Note: the PDK is modified. The flow below ran on ASAP7 with modified .lib files, in which the cells' delays, pin capacitances and power were randomly rescaled. The results are therefore not those of the original ASAP7. The other PDK files (.lef, .gds, wire RC) are unchanged.

`src/rtl/servo_pkg.sv`:
```
// Shared widths, default servo timing and the sequencer state type for the
// servo sequencer slice.
package servo_pkg;

    localparam int PW_W     = 20;
    localparam int DIFF_W   = PW_W + 1;
    localparam int SETTLE_W = 8;

    localparam int DEF_FRAME_CYCLES  = 481000;
    localparam int DEF_MIN_PW        = 11200;
    localparam int DEF_MID_PW        = 40350;
    localparam int DEF_MAX_PW        = 69500;
    localparam int DEF_STEP_PW       = 292;
    localparam int DEF_SETTLE_FRAMES = 4;

    typedef enum logic [1:0] {
        ST_IDLE,
        ST_MOVE,
        ST_SETTLE
    } servo_state_t;

    function automatic logic [PW_W-1:0] clampPw(input logic [PW_W-1:0] pw,
                                                input logic [PW_W-1:0] lo,
                                                input logic [PW_W-1:0] hi);
        logic [PW_W-1:0] result;
        result = pw;
        if (pw < lo) begin
            result = lo;
        end else if (pw > hi) begin
            result = hi;
        end
        return result;
    endfunction

endpackage

```
`src/rtl/servo_pwm_gen.sv`:
```
// Frame counter and registered pulse generator. The compare uses the pulse
// width that will be current after this edge, so pwm rises with frame_start.
module servo_pwm_gen
    import servo_pkg::*;
#(
    parameter int FRAME_CYCLES = DEF_FRAME_CYCLES
) (
    input  logic            i_clk,
    input  logic            i_rst_n,
    input  logic [PW_W-1:0] i_pw_next,
    output logic            o_run,
    output logic            o_wrap,
    output logic            o_frame_start,
    output logic            o_pwm
);

    localparam int CNT_W = (FRAME_CYCLES > 1) ? $clog2(FRAME_CYCLES) : 1;
    localparam logic [CNT_W-1:0] LAST_CNT = CNT_W'(FRAME_CYCLES - 1);

    logic [CNT_W-1:0] r_cnt;
    logic [CNT_W-1:0] w_cnt_next;
    logic             r_run;
    logic             r_pwm;

    // The counter stays parked at 0 until the first edge after reset release.
    always_comb begin
        w_cnt_next = '0;
        if (r_run && (r_cnt != LAST_CNT)) begin
            w_cnt_next = r_cnt + CNT_W'(1);
        end
    end

    always_ff @(posedge i_clk or negedge i_rst_n) begin
        if (!i_rst_n) begin
            r_run <= 1'b0;
            r_cnt <= '0;
            r_pwm <= 1'b0;
        end else begin
            r_run <= 1'b1;
            r_cnt <= w_cnt_next;
            r_pwm <= (32'(w_cnt_next) < 32'(i_pw_next));
        end
    end

    assign o_run         = r_run;
    assign o_wrap        = r_run && (r_cnt == LAST_CNT);
    assign o_frame_start = r_run && (r_cnt == '0);
    assign o_pwm         = r_pwm;

endmodule

```
`src/rtl/servo_seq_ctrl.sv`:
```
// Servo command sequencer: accepts a target pulse width, slews the applied
// width toward it once per frame, then holds for a settle period.
module servo_seq_ctrl
    import servo_pkg::*;
#(
    parameter int FRAME_CYCLES  = DEF_FRAME_CYCLES,
    parameter int MIN_PW        = DEF_MIN_PW,
    parameter int MID_PW        = DEF_MID_PW,
    parameter int MAX_PW        = DEF_MAX_PW,
    parameter int STEP_PW       = DEF_STEP_PW,
    parameter int SETTLE_FRAMES = DEF_SETTLE_FRAMES
) (
    input  logic            i_clk,
    input  logic            i_rst_n,
    input  logic            i_cmd_valid,
    input  logic [PW_W-1:0] i_cmd_pw,
    output logic            o_cmd_ready,
    output logic            o_cmd_clamped,
    output logic            o_busy,
    output logic [PW_W-1:0] o_cur_pw,
    output logic            o_frame_start,
    output logic            o_pwm
);

    localparam logic [PW_W-1:0]            MIN_V      = PW_W'(MIN_PW);
    localparam logic [PW_W-1:0]            MID_V      = PW_W'(MID_PW);
    localparam logic [PW_W-1:0]            MAX_V      = PW_W'(MAX_PW);
    localparam logic [PW_W-1:0]            STEP_V     = PW_W'(STEP_PW);
    localparam logic signed [DIFF_W-1:0]   STEP_S     = DIFF_W'(STEP_PW);
    localparam logic [SETTLE_W-1:0]        SETTLE_LIM = SETTLE_W'(SETTLE_FRAMES);

    servo_state_t r_state;
    servo_state_t w_state_next;
    logic [PW_W-1:0]     r_target;
    logic [PW_W-1:0]     w_target_next;
    logic [PW_W-1:0]     r_cur_pw;
    logic [PW_W-1:0]     w_cur_pw_next;
    logic [SETTLE_W-1:0] r_settle_cnt;
    logic [SETTLE_W-1:0] w_settle_next;
    logic [SETTLE_W-1:0] w_settle_inc;
    logic                r_clamped;
    logic                w_clamped_next;
    logic signed [DIFF_W-1:0] w_diff;

    logic w_run;
    logic w_wrap;
    logic w_frame_start;
    logic w_pwm;
    logic w_handshake;

    assign o_cmd_ready = w_run && (r_state == ST_IDLE);
    assign w_handshake = i_cmd_valid && o_cmd_ready;
    assign w_diff      = $signed({1'b0, r_target}) - $signed({1'b0, r_cur_pw});
    assign w_settle_inc = r_settle_cnt + SETTLE_W'(1);

    // Motion is evaluated only on the wrap edge, so a command accepted on the
    // wrap cycle cannot move cur_pw until the following wrap.
    always_comb begin
        w_state_next   = r_state;
        w_target_next  = r_target;
        w_cur_pw_next  = r_cur_pw;
        w_settle_next  = r_settle_cnt;
        w_clamped_next = 1'b0;
        case (r_state)
            ST_IDLE: begin
                if (w_handshake) begin
                    w_target_next  = clampPw(i_cmd_pw, MIN_V, MAX_V);
                    w_clamped_next = (i_cmd_pw < MIN_V) || (i_cmd_pw > MAX_V);
                    w_state_next   = ST_MOVE;
                end
            end
            ST_MOVE: begin
                if (w_wrap) begin
                    if (w_diff == '0) begin
                        w_state_next  = ST_SETTLE;
                        w_settle_next = '0;
                    end else if (w_diff > STEP_S) begin
                        w_cur_pw_next = r_cur_pw + STEP_V;
                    end else if (w_diff < -STEP_S) begin
                        w_cur_pw_next = r_cur_pw - STEP_V;
                    end else begin
                        w_cur_pw_next = r_target;
                    end
                end
            end
            ST_SETTLE: begin
                if (w_wrap) begin
                    w_settle_next = w_settle_inc;
                    if (w_settle_inc >= SETTLE_LIM) begin
                        w_state_next = ST_IDLE;
                    end
                end
            end
            default: begin
                w_state_next = ST_IDLE;
            end
        endcase
    end

    always_ff @(posedge i_clk or negedge i_rst_n) begin
        if (!i_rst_n) begin
            r_state      <= ST_IDLE;
            r_target     <= MID_V;
            r_cur_pw     <= MID_V;
            r_settle_cnt <= '0;
            r_clamped    <= 1'b0;
        end else begin
            r_state      <= w_state_next;
            r_target     <= w_target_next;
            r_cur_pw     <= w_cur_pw_next;
            r_settle_cnt <= w_settle_next;
            r_clamped    <= w_clamped_next;
        end
    end

    servo_pwm_gen #(
        .FRAME_CYCLES (FRAME_CYCLES)
    ) u_pwm_gen (
        .i_clk         (i_clk),
        .i_rst_n       (i_rst_n),
        .i_pw_next     (w_cur_pw_next),
        .o_run         (w_run),
        .o_wrap        (w_wrap),
        .o_frame_start (w_frame_start),
        .o_pwm         (w_pwm)
    );

    assign o_cmd_clamped = r_clamped;
    assign o_busy        = (r_state != ST_IDLE);
    assign o_cur_pw      = r_cur_pw;
    assign o_frame_start = w_frame_start;
    assign o_pwm         = w_pwm;

endmodule
```
`config.mk`:
```
export PLATFORM = asap7
export DESIGN_NAME = servo_seq_ctrl
export DESIGN_NICKNAME = d
export VERILOG_FILES = /design/src/rtl/servo_pkg.sv /design/src/rtl/servo_pwm_gen.sv /design/src/rtl/servo_seq_ctrl.sv
export SDC_FILE = /design/constraint.sdc
export NUM_CORES = 1
export LEC_CHECK = 0
export ABC_CLOCK_PERIOD_IN_PS = 900
export BC_NLDM_LIB_FILES = /design/modified/asap7sc7p5t_AO_RVT_FF_nldm_211120.lib /design/modified/asap7sc7p5t_INVBUF_RVT_FF_nldm_220122.lib /design/modified/asap7sc7p5t_OA_RVT_FF_nldm_211120.lib /design/modified/asap7sc7p5t_SIMPLE_RVT_FF_nldm_211120.lib /design/modified/asap7sc7p5t_SEQ_RVT_FF_nldm_220123.lib
export BUFFER_PORTS_ARGS = -buffer_cell BUFx2_ASAP7_75t_R
export CAP_MARGIN = 20
export CORE_MARGIN = 1.5
export CORE_UTILIZATION = 40
export CORNER = BC
export DETAILED_ROUTE_END_ITERATION = 16
export HOLD_SLACK_MARGIN = 2.0
export RECOVER_POWER = 100
export SLEW_MARGIN = 40
export SYNTH_ARGS = -nofsm -noshare
export SYNTH_HDL_FRONTEND = slang
export SYNTH_SLANG_ARGS = --single-unit
```
`constraint.sdc`:
```
# times in ps, capacitances in fF
create_clock -name i_clk -period 900 [get_ports i_clk]
set_clock_uncertainty 20 [all_clocks]
set_input_delay 180 -clock i_clk [delete_from_list [all_inputs] [get_ports i_clk]]
set_output_delay 180 -clock i_clk [all_outputs]
set_load 1 [all_outputs]
```
`asap7_excerpts/config.mk`:
```
# Some lines of asap7/config.mk
# A value set with ?= is a default, which the design's own settings replace.
export DONT_USE_CELLS          = *x1p*_ASAP7* *xp*_ASAP7*
export DONT_USE_CELLS          += SDF* ICG*
export IO_PLACER_H             ?= M4
export IO_PLACER_V             ?= M5
export PLACE_DENSITY ?= 0.60
export MIN_ROUTING_LAYER       ?= M2
export MIN_CLK_ROUTING_LAYER   ?= M4
export MAX_ROUTING_LAYER       ?= M7
```
`asap7_excerpts/tech.lef`:
```
# Some lines of asap7/lef/asap7_tech_1x_201209.lef
LAYER M1
  TYPE ROUTING ;
  DIRECTION VERTICAL ;
  PITCH 0.036 ;
  WIDTH 0.018 ;
END M1
LAYER M2
  TYPE ROUTING ;
  DIRECTION HORIZONTAL ;
  WIDTH 0.018 ;
  PITCH 0.045 0.036 ;
END M2
LAYER M3
  TYPE ROUTING ;
  DIRECTION VERTICAL ;
  PITCH 0.036 ;
  WIDTH 0.018 ;
END M3
LAYER M4
  TYPE ROUTING ;
  DIRECTION HORIZONTAL ;
  PITCH 0.048 ;
  WIDTH 0.024 ;
END M4
LAYER M5
  TYPE ROUTING ;
  DIRECTION VERTICAL ;
  PITCH 0.048 ;
  WIDTH 0.024 ;
END M5
LAYER M6
  TYPE ROUTING ;
  DIRECTION HORIZONTAL ;
  PITCH 0.064 ;
  WIDTH 0.032 ;
END M6
LAYER M7
  TYPE ROUTING ;
  DIRECTION VERTICAL ;
  PITCH 0.064 ;
  WIDTH 0.032 ;
  TYPE ROUTING ;
  DIRECTION VERTICAL ;
END M7
# Some lines of asap7/lef/asap7sc7p5t_28_R_1x_220121a.lef
SITE asap7sc7p5t
  CLASS CORE ;
  SIZE 0.054 BY 0.270 ;
END asap7sc7p5t
```
`asap7_excerpts/setRC.tcl`:
```
# Some lines of asap7/setRC.tcl
# Resistance in kohm and capacitance in fF, per um of wire. Final timing uses extracted values instead.
set_layer_rc -layer M2 -resistance 4.62311E-02 -capacitance 1.84542E-01
set_layer_rc -layer M3 -resistance 3.63251E-02 -capacitance 1.53955E-01
set_layer_rc -layer M4 -resistance 2.03083E-02 -capacitance 1.89434E-01
set_layer_rc -layer M5 -resistance 1.93005E-02 -capacitance 1.71593E-01
set_layer_rc -layer M6 -resistance 1.18619E-02 -capacitance 1.76146E-01
set_layer_rc -layer M7 -resistance 1.25311E-02 -capacitance 1.47030E-01
set_wire_rc -signal -resistance 3.23151E-02 -capacitance 1.73323E-01
set_wire_rc -clock -resistance 5.13971E-02 -capacitance 1.44549E-01
```
`asap7_excerpts/modified/cells.lib`:
```
/* Modified .lib (not the original ASAP7 values) */
/* Excerpt of the modified library that the flow read. It holds, for a selection of cell families,
   the type with the most total area after synthesis of the first run. Some cells of the worst setup
   path after synthesis of the first run are included. Delay tables are given for some arcs of that
   path, cut to the rows and columns near its slews and loads. Of an arc's conditions, only those
   that set its delay on the path are kept. The other tables are samples, cut to their first index
   points. Units and nominal conditions, the same in each file, are given once. Other cells,
   attributes and tables are omitted. */
/* /design/modified/asap7sc7p5t_AO_RVT_FF_nldm_211120.lib (modified) */
library (asap7sc7p5t_AO_RVT_FF_nldm_211120) {
  delay_model : table_lookup;
  capacitive_load_unit (1,ff);
  leakage_power_unit : "1pW";
  time_unit : "1ps";
  voltage_unit : "1V";
  input_threshold_pct_fall : 50;
  input_threshold_pct_rise : 50;
  nom_voltage : 0.77;
  output_threshold_pct_fall : 50;
  output_threshold_pct_rise : 50;
  slew_lower_threshold_pct_fall : 10;
  slew_lower_threshold_pct_rise : 10;
  slew_upper_threshold_pct_fall : 90;
  slew_upper_threshold_pct_rise : 90;
  lu_table_template (delay_template_7x7_x1) {
    variable_1 : input_net_transition;
    variable_2 : total_output_net_capacitance;
  }
  cell (AO21x1_ASAP7_75t_R) {
    area : 0.08748;
    leakage_power () {
      value : 100.058;
    }
    pin (Y) {
      direction : output;
      function : "(A1 * A2) + (B)";
      max_capacitance : 46.08;
    }
    pin (A1) {
      direction : input;
      capacitance : 0.601408;
    }
    pin (A2) {
      direction : input;
      capacitance : 0.615148;
    }
    pin (B) {
      direction : input;
      capacitance : 0.615429;
    }
  }
  cell (AO32x1_ASAP7_75t_R) {
    area : 0.11664;
    pin (Y) {
      direction : output;
      function : "(A1 * A2 * A3) + (B1 * B2)";
      max_capacitance : 46.08;
      timing () {
        related_pin : "B2";
        timing_sense : positive_unate;
        timing_type : combinational;
        when : "(A1 * A2 * !A3 * B1)";
        cell_fall (delay_template_7x7_x1) {
          index_1 ("10, 20, 40");
          index_2 ("0.72, 1.44");
          values ( \
            "36.9013, 41.0045", \
            "42.0826, 46.1523", \
            "51.764, 55.8278" \
          );
        }
      }
    }
    pin (A1) {
      direction : input;
      capacitance : 0.539255;
    }
    pin (A2) {
      direction : input;
      capacitance : 0.455645;
    }
    pin (A3) {
      direction : input;
      capacitance : 0.501925;
    }
    pin (B1) {
      direction : input;
      capacitance : 0.471332;
    }
    pin (B2) {
      direction : input;
      capacitance : 0.429796;
    }
  }
}
/* /design/modified/asap7sc7p5t_INVBUF_RVT_FF_nldm_220122.lib (modified) */
library (asap7sc7p5t_INVBUF_RVT_FF_nldm_211120) {
  lu_table_template (delay_template_7x7_x1) {
    variable_1 : input_net_transition;
    variable_2 : total_output_net_capacitance;
  }
  cell (BUFx2_ASAP7_75t_R) {
    area : 0.0729;
    leakage_power () {
      value : 165.259;
    }
    pin (Y) {
      direction : output;
      function : "A";
      max_capacitance : 92.16;
    }
    pin (A) {
      direction : input;
      capacitance : 0.484715;
    }
  }
  cell (BUFx3_ASAP7_75t_R) {
    area : 0.08748;
    pin (Y) {
      direction : output;
      function : "A";
      max_capacitance : 92.16;
      timing () {
        related_pin : "A";
        timing_sense : positive_unate;
        timing_type : combinational;
        cell_fall (delay_template_7x7_x1) {
          index_1 ("10, 20, 40, 80, 160");
          index_2 ("2.88, 5.76, 11.52");
          values ( \
            "27.8754, 32.7798, 41.4671", \
            "33.4512, 38.3648, 47.0752", \
            "41.9802, 47.1118, 55.9936", \
            "53.9353, 59.359, 68.4491", \
            "70.3098, 76.2855, 85.8747" \
          );
        }
      }
    }
    pin (A) {
      direction : input;
      capacitance : 0.582551;
    }
  }
  cell (INVx1_ASAP7_75t_R) {
    area : 0.04374;
    leakage_power () {
      value : 64.2539;
    }
    pin (Y) {
      direction : output;
      function : "!A";
      max_capacitance : 46.08;
      timing () {
        related_pin : "A";
        timing_sense : negative_unate;
        timing_type : combinational;
        cell_rise (delay_template_7x7_x1) {
          index_1 ("5, 10, 20");
          index_2 ("0.72, 1.44");
          values ( \
            "5.66287, 7.81609", \
            "7.27438, 9.64965", \
            "9.55497, 12.7101" \
          );
        }
      }
    }
    pin (A) {
      direction : input;
      capacitance : 0.74525;
    }
  }
}
/* /design/modified/asap7sc7p5t_OA_RVT_FF_nldm_211120.lib (modified) */
library (asap7sc7p5t_OA_RVT_FF_nldm_211120) {
  lu_table_template (delay_template_7x7_x1) {
    variable_1 : input_net_transition;
    variable_2 : total_output_net_capacitance;
  }
  power_lut_template (power_template_7x7_x1) {
    variable_1 : input_transition_time;
    variable_2 : total_output_net_capacitance;
  }
  cell (OA21x2_ASAP7_75t_R) {
    area : 0.10206;
    leakage_power () {
      value : 139.704;
    }
    pin (Y) {
      direction : output;
      function : "(A1 * B) + (A2 * B)";
      max_capacitance : 92.16;
      internal_power () {
        related_pin : "B";
        when : "(!A1 * A2)";
        rise_power (power_template_7x7_x1) {
          index_1 ("5, 10, 20");
          index_2 ("1.44, 2.88");
          values ( \
            "0.19899, 0.208199", \
            "0.193583, 0.202181", \
            "0.189224, 0.195377" \
          );
        }
      }
    }
    pin (A1) {
      direction : input;
      capacitance : 0.618357;
    }
    pin (A2) {
      direction : input;
      capacitance : 0.64849;
    }
    pin (B) {
      direction : input;
      capacitance : 0.636321;
    }
  }
  cell (OA31x2_ASAP7_75t_R) {
    area : 0.2187;
    pin (Y) {
      direction : output;
      function : "(A1 * B1) + (A2 * B1) + (A3 * B1)";
      max_capacitance : 92.16;
      timing () {
        related_pin : "A3";
        timing_sense : positive_unate;
        timing_type : combinational;
        cell_rise (delay_template_7x7_x1) {
          index_1 ("20, 40, 80");
          index_2 ("1.44, 2.88");
          values ( \
            "40.6502, 45.5168", \
            "48.558, 53.5105", \
            "59.3932, 64.535" \
          );
        }
      }
    }
    pin (A1) {
      direction : input;
      capacitance : 0.976859;
    }
    pin (A2) {
      direction : input;
      capacitance : 0.981166;
    }
    pin (A3) {
      direction : input;
      capacitance : 1.15869;
    }
    pin (B1) {
      direction : input;
      capacitance : 0.556164;
    }
  }
}
/* /design/modified/asap7sc7p5t_SIMPLE_RVT_FF_nldm_211120.lib (modified) */
library (asap7sc7p5t_SIMPLE_RVT_FF_nldm_250407) {
  lu_table_template (delay_template_7x7) {
    variable_1 : input_net_transition;
    variable_2 : total_output_net_capacitance;
  }
  power_lut_template (power_template_7x7) {
    variable_1 : input_transition_time;
    variable_2 : total_output_net_capacitance;
  }
  cell (AND2x2_ASAP7_75t_R) {
    area : 0.08748;
    cell_leakage_power : 127.031;
    leakage_power () {
      value : 127.031;
    }
    pin (Y) {
      direction : output;
      function : "(A * B)";
      max_capacitance : 92.16;
      timing () {
        related_pin : "A";
        timing_sense : positive_unate;
        timing_type : combinational;
        cell_rise (delay_template_7x7) {
          index_1 ("5, 10");
          index_2 ("1.44, 2.88, 5.76");
          values ( \
            "18.9111, 22.1493, 27.7351", \
            "20.1734, 23.4085, 28.9869" \
          );
        }
      }
    }
    pin (A) {
      direction : input;
      capacitance : 0.718219;
    }
    pin (B) {
      direction : input;
      capacitance : 0.732804;
    }
  }
  cell (MAJx2_ASAP7_75t_R) {
    area : 0.13122;
    cell_leakage_power : 292.566;
    leakage_power () {
      value : 292.566;
    }
    pin (Y) {
      direction : output;
      function : "(A * B) + (A * C) + (B * C)";
      max_capacitance : 92.16;
      timing () {
        related_pin : "A";
        timing_sense : positive_unate;
        timing_type : combinational;
        cell_rise (delay_template_7x7) {
          index_1 ("5, 10");
          index_2 ("1.44, 2.88");
          values ( \
            "25.7885, 29.7784", \
            "28.0298, 32.0135" \
          );
        }
      }
    }
    pin (A) {
      direction : input;
      capacitance : 0.547874;
    }
    pin (B) {
      direction : input;
      capacitance : 1.03808;
    }
    pin (C) {
      direction : input;
      capacitance : 0.89396;
    }
  }
  cell (NAND2x1_ASAP7_75t_R) {
    area : 0.08748;
    cell_leakage_power : 105.153;
    leakage_power () {
      value : 105.153;
    }
    pin (Y) {
      direction : output;
      function : "(!A) + (!B)";
      max_capacitance : 46.08;
      timing () {
        related_pin : "A";
        timing_sense : negative_unate;
        timing_type : combinational;
        cell_rise (delay_template_7x7) {
          index_1 ("5, 10, 20");
          index_2 ("0.72, 1.44");
          values ( \
            "10.159, 12.7819", \
            "12.3061, 14.9447", \
            "16.1055, 19.2451" \
          );
        }
      }
    }
    pin (A) {
      direction : input;
      capacitance : 0.992662;
    }
    pin (B) {
      direction : input;
      capacitance : 0.994106;
    }
  }
  cell (NOR2x1_ASAP7_75t_R) {
    area : 0.08748;
    cell_leakage_power : 58.2586;
    leakage_power () {
      value : 58.2586;
    }
    pin (Y) {
      direction : output;
      function : "(!A * !B)";
      max_capacitance : 46.08;
      timing () {
        related_pin : "A";
        timing_sense : negative_unate;
        timing_type : combinational;
        cell_rise (delay_template_7x7) {
          index_1 ("5, 10");
          index_2 ("0.72, 1.44");
          values ( \
            "7.61952, 9.74092", \
            "8.98815, 11.1773" \
          );
        }
      }
    }
    pin (A) {
      direction : input;
      capacitance : 0.893341;
    }
    pin (B) {
      direction : input;
      capacitance : 0.905436;
    }
  }
  cell (OR3x1_ASAP7_75t_R) {
    area : 0.08748;
    cell_leakage_power : 109.938;
    leakage_power () {
      value : 109.938;
    }
    pin (Y) {
      direction : output;
      function : "(A) + (B) + (C)";
      max_capacitance : 46.08;
    }
    pin (A) {
      direction : input;
      capacitance : 0.62101;
    }
    pin (B) {
      direction : input;
      capacitance : 0.582528;
    }
    pin (C) {
      direction : input;
      capacitance : 0.613955;
    }
  }
  cell (OR5x1_ASAP7_75t_R) {
    area : 0.11664;
    pin (Y) {
      direction : output;
      function : "(A) + (B) + (C) + (D) + (E)";
      max_capacitance : 46.08;
      timing () {
        related_pin : "B";
        timing_sense : positive_unate;
        timing_type : combinational;
        cell_fall (delay_template_7x7) {
          index_1 ("5, 10, 20, 40");
          index_2 ("1.44, 2.88, 5.76");
          values ( \
            "37.8819, 44.2096, 54.6569", \
            "39.0472, 45.3866, 55.8327", \
            "41.5969, 47.9188, 58.3869", \
            "46.6356, 53.0089, 63.5082" \
          );
        }
      }
    }
    pin (A) {
      direction : input;
      capacitance : 0.538973;
    }
    pin (B) {
      direction : input;
      capacitance : 0.496354;
    }
    pin (C) {
      direction : input;
      capacitance : 0.49445;
    }
    pin (D) {
      direction : input;
      capacitance : 0.494836;
    }
    pin (E) {
      direction : input;
      capacitance : 0.533567;
    }
  }
  cell (TIEHIx1_ASAP7_75t_R) {
    area : 0.04374;
    cell_leakage_power : 1.45294;
    leakage_power () {
      value : 1.45294;
    }
    pin (H) {
      direction : output;
      function : "1";
    }
  }
  cell (XNOR2x2_ASAP7_75t_R) {
    area : 0.16038;
    cell_leakage_power : 316.448;
    leakage_power () {
      value : 316.448;
    }
    pin (Y) {
      direction : output;
      function : "(A * B) + (!A * !B)";
      max_capacitance : 92.16;
      timing () {
        related_pin : "A";
        timing_sense : non_unate;
        timing_type : combinational;
        cell_rise (delay_template_7x7) {
          index_1 ("5, 10, 20");
          index_2 ("1.44, 2.88, 5.76");
          values ( \
            "20.7353, 23.0027, 27.0735", \
            "21.8907, 24.1635, 28.2302", \
            "23.9129, 26.1828, 30.26" \
          );
        }
      }
      internal_power () {
        related_pin : "B";
        rise_power (power_template_7x7) {
          index_1 ("5, 10");
          index_2 ("1.44, 2.88, 5.76");
          values ( \
            "1.14032, 1.15832, 1.17359", \
            "1.12943, 1.14635, 1.16255" \
          );
        }
      }
    }
    pin (A) {
      direction : input;
      capacitance : 1.19046;
    }
    pin (B) {
      direction : input;
      capacitance : 1.11577;
    }
  }
}
/* /design/modified/asap7sc7p5t_SEQ_RVT_FF_nldm_220123.lib (modified) */
library (asap7sc7p5t_SEQ_RVT_FF_nldm_220123) {
  lu_table_template (delay_template_7x7) {
    variable_1 : input_net_transition;
    variable_2 : total_output_net_capacitance;
  }
  power_lut_template (passive_power_template_7x1) {
    variable_1 : input_transition_time;
  }
  cell (DFFASRHQNx1_ASAP7_75t_R) {
    area : 0.37908;
    leakage_power () {
      value : 259.313;
    }
    pin (QN) {
      direction : output;
      function : "IQN";
      max_capacitance : 46.08;
      timing () {
        related_pin : "CLK";
        timing_sense : non_unate;
        timing_type : rising_edge;
        cell_fall (delay_template_7x7) {
          index_1 ("5, 10");
          index_2 ("1.44, 2.88");
          values ( \
            "75.2197, 86.9673", \
            "78.0789, 89.8278" \
          );
        }
      }
    }
    pin (CLK) {
      direction : input;
      capacitance : 0.442774;
      internal_power () {
        when : "(!D * !RESETN * !SETN * !QN)";
        rise_power (passive_power_template_7x1) {
          index_1 ("5, 10, 20");
          values ( \
            "0.21408, 0.210982, 0.207982" \
          );
        }
      }
    }
    pin (D) {
      direction : input;
      capacitance : 0.548618;
    }
    pin (RESETN) {
      direction : input;
      capacitance : 0.70656;
    }
    pin (SETN) {
      direction : input;
      capacitance : 1.02472;
    }
    ff (IQN,IQNN) {
      clear : "!SETN";
      clocked_on : "CLK";
      next_state : "!D";
      preset : "!RESETN";
    }
  }
}
```
The following results are with the modified .lib, not the original.
# Word level (Yosys, flattened, before mapping)
# Cells that the tools add are included.
# totals
out_inout_bits	25
word_cells	62
register_bits	72
# classes
eq_ne	9
order_cmp	6
n_reduce_logical	14
n_mux	20
addsub	5
# op_table
operator	count
20-bit two-way mux	7
8-bit two-way mux	3
21-bit by 10-bit > comparator with 1-bit output (second input constant)	1
21-bit logical NOT	1
21-bit by 10-bit less-than comparator with 1-bit output (second input constant)	1
20-bit by 20-bit subtractor with 21-bit output	1
20-bit by 9-bit adder with 20-bit output (second input constant)	1
20-bit by 17-bit > comparator with 1-bit output (second input constant)	1
19-bit by 20-bit less-than comparator with 1-bit output	1
20-bit by 14-bit less-than comparator with 1-bit output (second input constant)	1
20-bit by 9-bit subtractor with 20-bit output (second input constant)	1
19-bit by 1-bit adder with 19-bit output (second input constant)	1
19-bit equality test (second input constant)	1
19-bit logical NOT	1
19-bit two-way mux	1
19-bit != test (second input constant)	1
8-bit one-hot mux with 2 select lines	1
2-bit two-way mux	5
8-bit by 1-bit adder with 8-bit output (second input constant)	1
8-bit by 3-bit >= comparator with 1-bit output (second input constant)	1
2-bit != test (second input constant)	3
2-bit one-hot mux with 3 select lines	1
1-bit logical AND	5
5-bit AND reduction	1
other kinds (9)	12

# Depth between registers and ports, before layout
# Gate-level depths: netlist of the first run.
# logic_depth
word_depth	8
mapped_depth	21
depth_no_buf	16

# Modules after synthesis
# From an unflattened synthesis of the first run, not the netlist that was laid out.
# hier_totals
cells_unflattened	779
area_unflattened_um2	102.118
# by_module_without_submodules
mod	n_inst	area_each_um2	cells_each
servo_seq_ctrl	1	77.638	601
servo_pwm_gen	1	24.480	178

# Worst setup path after synthesis of the first run
# No wires, ideal clock.
# synth_timing
path_kind	register to register
startpoint	reg r_cur_pw[13] (netlist: o_cur_pw[13])
endpoint	reg u_pwm_gen.r_pwm (netlist: u_pwm_gen.o_pwm)
n_path_buf	2
slack_ps	123.4
stages_incl_launch_ff	18
arrival_time_ps	726.3
t_required_ps	849.7
setup_time_ps	30.3
synth_period_minus_slack_ps	776.6
cell_sequence	DFFASRHQNx1 BUFx3 AO22x1 AO32x1 BUFx3 AO21x1 AO21x1 AO211x2 OR4x1 OR5x1 OA33x2 OA221x2 OA21x2 OAI22x1 OA31x2 OA211x2 OAI21x1 AOI21x1
# synth_via
elab_chain_cells	8
word_cells_on_any_way	12
classes_between	3 x add/sub; 3 x order compare; 5 x mux; 1 x reduce/logical
# synth_lines
element	line_no	text
start, declared	servo_seq_ctrl.sv:36	logic [PW_W-1:0] r_cur_pw;
start signal, assigned	servo_seq_ctrl.sv:110	r_cur_pw <= w_cur_pw_next;
20-bit by 20-bit subtractor with 21-bit output	servo_seq_ctrl.sv:53	assign w_diff = $signed({1'b0, r_target}) - $signed({1'b0, r_cur_pw});
21-bit by 10-bit less-than comparator with 1-bit output	servo_seq_ctrl.sv:79	end else if (w_diff < -STEP_S) begin
20-bit two-way mux	servo_seq_ctrl.sv:79	
20-bit two-way mux	servo_seq_ctrl.sv:77	end else if (w_diff > STEP_S) begin
20-bit two-way mux	servo_seq_ctrl.sv:74	if (w_diff == '0) begin
20-bit two-way mux	servo_seq_ctrl.sv:73	if (w_wrap) begin
20-bit two-way mux (*)	servo_seq_ctrl.sv:64	case (r_state)
19-bit by 20-bit less-than comparator with 1-bit output (*)	servo_pwm_gen.sv:41	r_pwm <= (32'(w_cnt_next) < 32'(i_pw_next));
end signal, assigned	servo_pwm_gen.sv:41	
end, declared	servo_pwm_gen.sv:23	logic r_pwm;
# Every way passes the cells marked *; elsewhere a longest branch is shown, timed or not.
# A chain may end at the register's enable or synchronous reset.

# Final worst setup path of the first run
# layout_timing
startpoint	reg r_cur_pw[0] (netlist: o_cur_pw[0])
endpoint	reg u_pwm_gen.r_pwm (netlist: u_pwm_gen.o_pwm)
# The elaborated chain is that of the path after synthesis.

# Cells and area after synthesis of the first run, for the excerpt's cell types
# synth_cell_usage
lib_cell	count	area_um2
DFFASRHQNx1	69	26.157
XNOR2x2	39	6.255
OA21x2	58	5.919
AO21x1	63	5.511
AND2x2	55	4.811
NAND2x1	50	4.374
OR3x1	49	4.287
INVx1	83	3.630
OA31x2	12	2.624
BUFx2	34	2.479
NOR2x1	23	2.012
AO32x1	12	1.400
OR5x1	12	1.400
BUFx3	13	1.137
MAJx2	7	0.919
TIEHIx1	1	0.044
other types (29)	308	37.631
all cells	888	110.589

# Cell delays on the worst setup path before layout of the first run
# No wires, ideal clock.
# synth_path_start
path_kind	register to register
launch_clock_arrival_ps	0.0
# synth_arcs
lib_cell	arc	edge_in_out	in_slew_ps	fanout	output_load_fF	arc_delay_ps
DFFASRHQNx1	CLK->QN	rise->fall	0.0	3	2.16	78.3
BUFx3	A->Y	fall->fall	42.7	10	7.73	51.0
AO22x1	B1->Y	fall->fall	30.6	2	0.90	42.6
AO32x1	B2->Y	fall->fall	16.2	1	0.58	39.3
BUFx3	A->Y	fall->fall	14.0	6	5.35	34.3
AO21x1	A1->Y	fall->fall	22.1	2	1.23	34.1
AO21x1	A2->Y	fall->fall	16.3	2	1.94	33.0
AO211x2	C->Y	fall->fall	22.4	4	2.60	37.3
OR4x1	A->Y	fall->fall	18.3	1	0.50	29.7
OR5x1	B->Y	fall->fall	11.7	2	1.77	40.9
OA33x2	B1->Y	fall->fall	20.9	6	4.00	61.4
OA221x2	A2->Y	fall->fall	34.2	1	0.65	61.3
OA21x2	A2->Y	fall->fall	15.8	5	4.50	44.9
OAI22x1	A1->Y	fall->rise	28.7	1	1.16	23.0
OA31x2	A3->Y	rise->rise	41.2	1	0.45	45.5
OA211x2	C->Y	rise->rise	12.7	1	1.08	37.3
OAI21x1	A2->Y	rise->fall	16.5	1	1.06	15.8
AOI21x1	A2->Y	fall->rise	21.0	1	0.55	16.7
# synth_capture
arrival_time_ps	726.3
t_required_ps	849.7
slack_ps	123.4

The following results are with the modified .lib, not the original.
==> results.py, run 1 <==
metrics = {
    "die": {
        "ios": 48,
        "die_x_um": 19.6,
        "dieArea_um2": 385,
        "start_util_pct": 40.5,
        "core-area_um2": 273,
        "die_h_um": 19.6,
        "rows": 61,
    },
    "final_layout": {
        "fin_area_um2": 119,
        "layout_commonest_cell": "INVx1",
        "utilization_pct": 43.5,
        "final_cell_mix": "84 x INVx1, 70 x TIEHIx1, 69 x DFFASRHQNx1",
        "area_growth_pct": 7.44,
        "fin_nets": 1002,
        "stdcell_count": 1105,
        "drive_above_1_share_pct": 33.5,
        "antenna_cells": 0,
    },
    "route": {
        "wire_per_inst_um": 2.54,
        "ant_nets": 0,
        "dr_wl_m3_um": 1320,
        "drt-vias-per-instance": 8.16,
        "drt_first_pass_iters": 4,
        "routed-wl-m4_um": 303,
        "routed_wl_um": 2810,
        "drtIter0Drc": 277,
        "drc": 0,
        "vias": 9014,
        "m2_length_um": 1150,
    },
    "logic_synthesis": {
        "synth-seq-cells": 69,
        "ys_warn_count": 1,
        "synthFlopType": "DFFASRHQNx1",
        "syn_area_um2": 111,
        "async_flop_share_pct": 100,
        "syn_inst": 888,
        "synth_top_area_share_pct": 23.7,
        "synthTopCellsByArea": "DFFASRHQNx1 24%, XNOR2x2 5.7%, OA21x2 5.4%, AO21x1 5.0%, AND2x2 4.4%",
        "synth_area_per_cell_um2": 0.125,
        "synth_cell_type_count": 45,
        "yosysSeqAreaShare_pct": 23.7,
        "yosysTopAreaCell": "DFFASRHQNx1",
    },
    "timing": {
        "min_period_ps": 858,
        "rsz0062_at_grt": "no",
        "drv_slew": 0,
        "fin_setup_tns_ps": 0,
        "max_slew_margin_pct": 30.9,
        "finalCritPeriodShare_pct": 95.3,
        "fmax_ghz": 1.17,
        "hold_violations": 0,
        "worst_slew_pin_slew_ps": 221,
        "setup_viol_count_final": 0,
        "timing.hold.ws_ps": 68.5,
    },
    "worst_setup_path": {
        "cp_max_fo": 14,
        "arrival_ps": 918,
        "path_buf_inv": 0,
        "worstPathRequired_ps": 960,
        "r2r_start": "o_cur_pw[0]",
        "critPathSlowestCell": "DFFASRHQNx1",
        "crit_family": "compound AO/OA/AOI/OAI gates",
        "slowest_delay_ps": 125,
        "crit_chain": "OA31x2, OA31x2, AND2x2, OA31x2, AOI211x1, OR5x1, OR4x1, AO32x1, OR4x1, AO21x1, OA211x2, OR4x1, OA211x2, OAI21x1, AOI21x1",
        "critPathCaptureType": "flop",
        "critPathKind": "flop to flop",
        "critPathLaunchType": "flop",
        "crit_start": "o_cur_pw[0]",
    },
    "power": {
        "power_density_mw_per_mm2": 1010,
        "p_leak_nw": 112,
        "ir_drop_mv": 0.612,
    },
    "placed_design": {
        "dp.cells": 1090,
        "gp_congestion": 0.623,
        "placed_cell_area_um2": 118,
        "hpwl_um": 2270,
        "port_buffers": 47,
    },
    "clock_tree": {
        "cts_hold_buf": 0,
        "cts_setup_buffers": 0,
        "clk_latency_ps": 90,
        "cts.sinks": 69,
        "h-tree-depth": 3,
        "numCtsBuffers": 9,
        "clockBufferDepth": 2,
        "post_cts_resized": 0,
        "cts-root-buf": "BUFx4",
        "path_clk_slew_ps": 31,
        "tritoncts": "done",
    },
    "grt": {
        "grt_pass1_wl_um": 4260,
        "grt_use_total_pct": 8.68,
        "grt_pass1_vias": 7846,
        "grt_remaining_overflow": 0,
        "grt_max_degree": 40,
    },
    "min_path": {
        "min_from": "r_target[8]",
        "hold_class": "flop to flop",
    },
    "flow_run": {
        "cap_violations": 0,
    },
    "run_status": {
        "status": "finished clean",
    },
}
==> stage by stage <==
stage	power, mW	worst slack (ps)
after floorplan	0.0519	123
after global placement	0.0574	66.8
after detailed placement	0.0575	64.7
after CTS	0.121	53.6
after global routing	0.125	24.1
final	0.120	42.0
==> worst paths after layout <==
| check | cells past startpoint | slack, ps | to |
|---|---|---|---|
| worst min register to register | 1 | 69 | r_target[8] |
| worst max-delay path | 15 | 42 | u_pwm_gen.o_pwm |
| max in group asynchronous | 2 | 515 | o_cur_pw[15] |
| worst min-delay path | 1 | 69 | r_target[8] |
| min in group asynchronous | 1 | 78 | r_settle_cnt[0] |
| worst max register to register | 15 | 42 | u_pwm_gen.o_pwm |
==> cell usage after synthesis, types with 21 or more instances <==
master	number
INVx1	83
DFFASRHQNx1	69
AO21x1	63
OA21x2	58
AND2x2	55
NAND2x1	50
AND3x1	49
OR3x1	49
XNOR2x2	39
OAI21x1	35
BUFx2	34
AND4x1	26
NOR2x1	23
AOI21x1	22
OR2x2	21
==> logic make-up (layout without fill, tap and decap cells) <==
kind of cell / after synthesis / in the layout / synth area share (%)
adder cells (fa/ha/maj): 7 / 7 / 0.831
other: 1 / 70 / 0.0396
XOR/XNOR: 52 / 52 / 7.54
AND/OR/NAND/NOR: 335 / 335 / 28.7
buffers and inverters: 141 / 167 / 7.65
flip-flops: 69 / 69 / 23.7
AO/OA/AOI/OAI: 283 / 283 / 31.6
==> layout make-up <==
cell class	count	area [um^2]
Tap cell	122	3.56
Sequential cell	69	26.2
Clock buffer	10	1.04
Fill cell	1419	154
Multi-Input combinational cell	677	75.9
Tie cell	70	3.06
Clock inverter	5	0.350
Timing Repair Buffer	65	4.87
Inverter	87	3.86
==> where the power goes <==
part	switching [mW]	internal [mW]	total, mW
clock network	0.0404	0.0233	0.0636
logic	0.00860	0.00382	0.0125
registers	0.000911	0.0425	0.0434
==> registers in the layout, summed over array words and instances (netlist names) <==
register         cells
r_settle_cnt         8
o_cmd_clamped        1
u_pwm_gen.r_cnt     19
o_cur_pw            20
r_state              2
r_target            17
u_pwm_gen.o_pwm      1
u_pwm_gen.o_run      1
==> per-layer routing <==
layer,vias to the layer above,global-route usage [%]
M7,-,0
M4,34,2.83
M3,574,16.9
M6,0,0
M1,3346,-
M5,2,1.20
M2,5058,21.4
Power figures use the tool's default switching activity.
==> run 2: changes to the inputs <==
==> constraint.sdc (replaced) <==
# times in ps, capacitances in fF
create_clock -name i_clk -period 900 [get_ports i_clk]
set_clock_uncertainty 20 [all_clocks]
set_input_delay 225 -clock i_clk [delete_from_list [all_inputs] [get_ports i_clk]]
set_output_delay 225 -clock i_clk [all_outputs]
set_load 1 [all_outputs]
The following results are with the modified .lib, not the original.
==> results.py, run 2 (same netlist as run 1, synthesis figures left out) <==
metrics = {
    "timing": {
        "setup_viol_count_final": 0,
        "setup_slack_ps": 42.5,
        "max_slew_margin_pct": 24.3,
        "hold_violations": 0,
        "fmax_ghz": 1.17,
        "rsz0062_at_grt": "no",
        "min_period_ps": 858,
        "timing.hold.ws_ps": 70.0,
        "fin_setup_tns_ps": 0,
        "worst_slew_pin_slew_ps": 242,
        "finalCritPeriodShare_pct": 95.3,
        "drv_slew": 0,
    },
    "final_layout": {
        "largest_reg_flops": 20,
        "drive_above_1_share_pct": 33.4,
        "utilization_pct": 43.5,
        "multi_input_area_um2": 75.9,
        "antenna_cells": 0,
        "nFillCells": 1464,
        "area_growth_pct": 7.42,
        "seqCellArea_um2": 26.2,
        "fin_nets": 1002,
        "layout_commonest_cell": "INVx1",
        "final_cell_mix": "85 x INVx1, 70 x TIEHIx1, 69 x DFFASRHQNx1",
    },
    "worst_setup_path": {
        "critPathLaunchType": "flop",
        "cp_max_fo": 14,
        "slowest_delay_ps": 121,
        "worstPathRequired_ps": 944,
        "critPathKind": "flop to flop",
        "crit_top_cell": "AO21x1",
        "path_buf_inv": 1,
        "crit_family": "compound AO/OA/AOI/OAI gates",
        "arrival_ps": 902,
        "critPathCaptureType": "flop",
        "critPathSlowestCell": "DFFASRHQNx1",
        "crit_chain": "INVx1, AO21x1, OA222x2, AOI211x1, OA221x2, AOI221x1, NAND2x1, OR5x1, AND2x2, AO21x1, AO21x1, OAI22x1, OA31x2, OA211x2, OAI21x1, AOI21x1",
    },
    "route": {
        "routed_wl_um": 2830,
        "drt-vias-per-instance": 8.13,
        "ant_nets": 0,
        "drc": 0,
        "drtIter0Drc": 233,
        "wire_per_inst_um": 2.56,
        "drt_first_pass_iters": 4,
        "vias": 8984,
    },
    "placed_design": {
        "post-place-ws_ps": 63.2,
        "gp_congestion": 0.623,
        "port_buffers": 47,
        "hpwl_um": 2270,
    },
    "power": {
        "p_leak_nw": 112,
        "power_density_mw_per_mm2": 1000,
        "ir_drop_mv": 0.538,
    },
    "clock_tree": {
        "clockBufferDepth": 2,
        "cts.sinks": 69,
        "h-tree-depth": 3,
        "path_clk_slew_ps": 31,
        "numCtsBuffers": 9,
        "post_cts_resized": 0,
        "tritoncts": "done",
        "clk_latency_ps": 91,
        "cts-root-buf": "BUFx4",
        "cts_hold_buf": 0,
        "cts_setup_buffers": 0,
    },
    "grt": {
        "grt_remaining_overflow": 0,
        "grt_pass1_wl_um": 4260,
        "grt_pass1_vias": 7770,
        "grt_use_total_pct": 8.62,
        "grt_max_degree": 41,
    },
    "die": {
        "die_h_um": 19.6,
        "core-area_um2": 273,
        "rows": 61,
        "die_x_um": 19.6,
        "dieArea_um2": 385,
        "ios": 48,
        "start_util_pct": 40.5,
    },
    "min_path": {
        "hold_class": "flop to flop",
    },
    "run_status": {
        "status": "finished clean",
    },
    "flow_run": {
        "cap_violations": 0,
    },
}
run 2: area by class of cell:
cell class	instances	area share [%]
Sequential cell	69	22.0
Tap cell	122	2.99
Multi-Input combinational cell	677	63.9
Clock inverter	5	0.295
Timing Repair Buffer	65	4.10
Clock buffer	10	0.871
Tie cell	70	2.58
Inverter	87	3.24
run 2: worst paths after layout:
kind | startpoint | to | slack [ps] | cells after the start
setup / recovery | o_cur_pw[0] | u_pwm_gen.o_pwm | 42 | 16
hold / removal | r_target[8] | r_target[8] | 70 | 1
setup reg to reg | o_cur_pw[0] | u_pwm_gen.o_pwm | 42 | 16
hold reg to reg | r_target[8] | r_target[8] | 70 | 1
max in group asynchronous | i_rst_n | o_cur_pw[1] | 476 | 2
min in group asynchronous | i_rst_n | r_settle_cnt[6] | 127 | 1
run 2: stage by stage:
stage | instances | total power, mW | instance area, um^2
2_1_floorplan | 957 | 0.0519 | 114
3_3_place_gp | 1090 | 0.0574 | 118
3_5_place_dp | 1090 | 0.0575 | 118
4_1_cts | 1105 | 0.121 | 119
5_1_grt | 1105 | 0.126 | 119
6_report | 1105 | 0.119 | 119
run 2: where the power goes:
group	internal, mW	total, mW	switching [mW]
clock network	0.0233	0.0633	0.0400
logic	0.00382	0.0125	0.00860
registers	0.0425	0.0435	0.000940
run 2: worst reg2reg max path: cells and delay by family, from the launching register on:
family	cells	stage delay (ps)
compound gates	12	511
simple gates	3	141
flops	1	121
buf+inv	1	40
run 2: per-layer routing:
metal / part of all wire (%) / track usage (%) / routed length (um)
M2: 41 / 21.2 / 1160
M3: 48 / 17.0 / 1340
M4: 10 / 2.69 / 294
M5: 1.0 / 1.06 / 29
M6: 0 / 0 / 0
M7: 0 / 0 / 0
==> run 3: changes to the inputs <==
--- a/config.mk
+++ b/config.mk
@@ -10,10 +10,12 @@
 export BUFFER_PORTS_ARGS = -buffer_cell BUFx2_ASAP7_75t_R
 export CAP_MARGIN = 20
 export CORE_MARGIN = 1.5
-export CORE_UTILIZATION = 40
+export CORE_UTILIZATION = 50
 export CORNER = BC
 export DETAILED_ROUTE_END_ITERATION = 16
+export GPL_ROUTABILITY_DRIVEN = 0
 export HOLD_SLACK_MARGIN = 2.0
+export PLACE_DENSITY = 0.69
 export RECOVER_POWER = 100
 export SLEW_MARGIN = 40
 export SYNTH_ARGS = -nofsm -noshare
The following results are with the modified .lib, not the original.
==> results.py, run 3 (same netlist as run 1, synthesis figures left out) <==
metrics = {
    "worst_setup_path": {
        "reg2reg_depth": 16,
        "reg2reg_slack_ps": 27,
        "cp_max_fo": 14,
        "r2r_end": "u_pwm_gen.o_pwm",
        "r2r_start": "o_cur_pw[4]",
        "critPathKind": "flop to flop",
        "critPathLaunchType": "flop",
        "arrival_ps": 919,
        "critPathCaptureType": "flop",
        "worstPathRequired_ps": 945,
    },
    "route": {
        "routed_wl_um": 2730,
        "wire_per_inst_um": 2.50,
        "drc": 0,
        "drtIter0Drc": 253,
        "drt_first_pass_iters": 4,
        "drt-vias-per-instance": 8.30,
        "vias": 9073,
        "ant_nets": 0,
    },
    "power": {
        "swShare_pct": 38.2,
        "p_leak_nw": 113,
        "ir_drop_mv": 0.634,
        "p_switching_mw": 0.0497,
        "total_power_mw": 0.130,
        "pwr-share-seq_pct": 33.4,
        "power_density_mw_per_mm2": 1100,
        "p_int_mw": 0.0804,
        "pwr-share-clk_pct": 56.9,
        "combPwrFrac_pct": 9.8,
    },
    "placed_design": {
        "dp.cells": 1076,
        "port_buffers": 47,
        "hpwl_um": 2170,
        "post-place-ws_ps": 55.0,
        "placed_cell_area_um2": 117,
    },
    "grt": {
        "grt_pass1_vias": 7719,
        "grt_max_degree": 41,
        "grt_use_total_pct": 10.0,
        "grt_pass1_wl_um": 4130,
        "grt_remaining_overflow": 0,
    },
    "final_layout": {
        "seqCellArea_um2": 26.2,
        "utilization_pct": 54.9,
        "area_growth_pct": 7.41,
        "fin_nets": 1004,
        "stdcell_count": 1093,
        "antenna_cells": 0,
        "nFillCells": 1196,
        "multi_input_area_um2": 75.8,
        "drive_above_1_share_pct": 33.5,
        "layout_commonest_cell": "INVx1",
        "largest_reg_flops": 20,
        "final_cell_mix": "84 x INVx1, 70 x TIEHIx1, 69 x DFFASRHQNx1",
        "fin_area_um2": 119,
    },
    "timing": {
        "fin_setup_tns_ps": 0,
        "min_period_ps": 873,
        "worst_slew_pin_slew_ps": 175,
        "max_slew_margin_pct": 45.3,
        "rsz0062_at_grt": "no",
        "timing.hold.ws_ps": 69.2,
        "setup_slack_ps": 26.6,
        "hold_violations": 0,
        "setup_viol_count_final": 0,
        "finalCritPeriodShare_pct": 97.0,
        "fmax_ghz": 1.14,
        "drv_slew": 0,
    },
    "die": {
        "core-area_um2": 217,
        "die_x_um": 17.9,
        "start_util_pct": 51.1,
        "ios": 48,
        "die_h_um": 17.9,
        "dieArea_um2": 319,
        "rows": 54,
    },
    "clock_tree": {
        "path_clk_slew_ps": 29,
        "post_cts_resized": 0,
        "clockBufferDepth": 2,
        "numCtsBuffers": 9,
        "cts.sinks": 69,
        "cts-root-buf": "BUFx4",
        "h-tree-depth": 3,
        "clk_latency_ps": 89,
        "cts_hold_buf": 0,
        "cts_setup_buffers": 0,
        "tritoncts": "done",
    },
    "flow_run": {
        "cap_violations": 0,
    },
    "run_status": {
        "status": "finished clean",
    },
    "min_path": {
        "min_from": "r_target[8]",
        "holdPathEnd": "r_target[8]",
        "whs_path_depth": 1,
        "hold_class": "flop to flop",
    },
}
run 3: changes by cell type in the layout (fill, tap and decap cells not counted), sizes merged:
cell / before / now
BUF: 75 / 78
INV: 92 / 91
run 3: worst max path at each step:
stage / start / to / slack [ps]
after floorplan: o_cur_pw[13] / u_pwm_gen.o_pwm / 123
after global placement: r_target[2] / u_pwm_gen.o_pwm / 57
after detailed placement: r_target[2] / u_pwm_gen.o_pwm / 55
after CTS: r_target[2] / u_pwm_gen.o_pwm / 47
after global routing: o_cur_pw[4] / u_pwm_gen.o_pwm / 13
final: o_cur_pw[4] / u_pwm_gen.o_pwm / 27
run 3: per-layer routing:
| metal | vias up | share of wire, % | wire length, um | GRT usage (%) |
|---|---|---|---|---|
| M3 | 706 | 47 | 1290 | 19.3 |
| M4 | 61 | 12 | 335 | 2.74 |
| M6 | 0 | 0 | 0 | 0 |
| M2 | 4956 | 39 | 1070 | 25.1 |
| M1 | 3350 | - | - | - |
| M5 | 0 | 1.6 | 43 | 1.59 |
| M7 | - | 0 | 0 | 0 |
run 3: power groups by stage:
stage,Sequential (mW),Combinational [mW],Clock [mW]
after floorplan,0.0443,0.00750,0
final,0.0435,0.0127,0.0740
after global placement,0.0449,0.0125,0
after global routing,0.0435,0.0136,0.0792
after CTS,0.0435,0.0126,0.0754
after detailed placement,0.0449,0.0126,0
run 3: cell type report:
class / count / area share [%]
Clock inverter: 4 / 0.245
Tie cell: 70 / 2.58
Multi-Input combinational cell: 677 / 63.8
Timing Repair Buffer: 67 / 4.23
Sequential cell: 69 / 22.0
Inverter: 87 / 3.25
Tap cell: 108 / 2.65
Clock buffer: 11 / 1.20
run 3: worst max-delay path, stage by stage, from the launching register on:
cell and delay (ps):
DFFASRHQNx1 131, XNOR2x2 43, OA211x2 56, OA31x2 54, NAND2x1 29, AND3x1 44, AOI211x1 46, AO21x1 40
OR5x1 80, AND2x2 58, AO21x1 42, AO21x1 43, OAI22x1 36, OA31x2 47, OA211x2 39, OAI21x1 17
AOI21x1 17
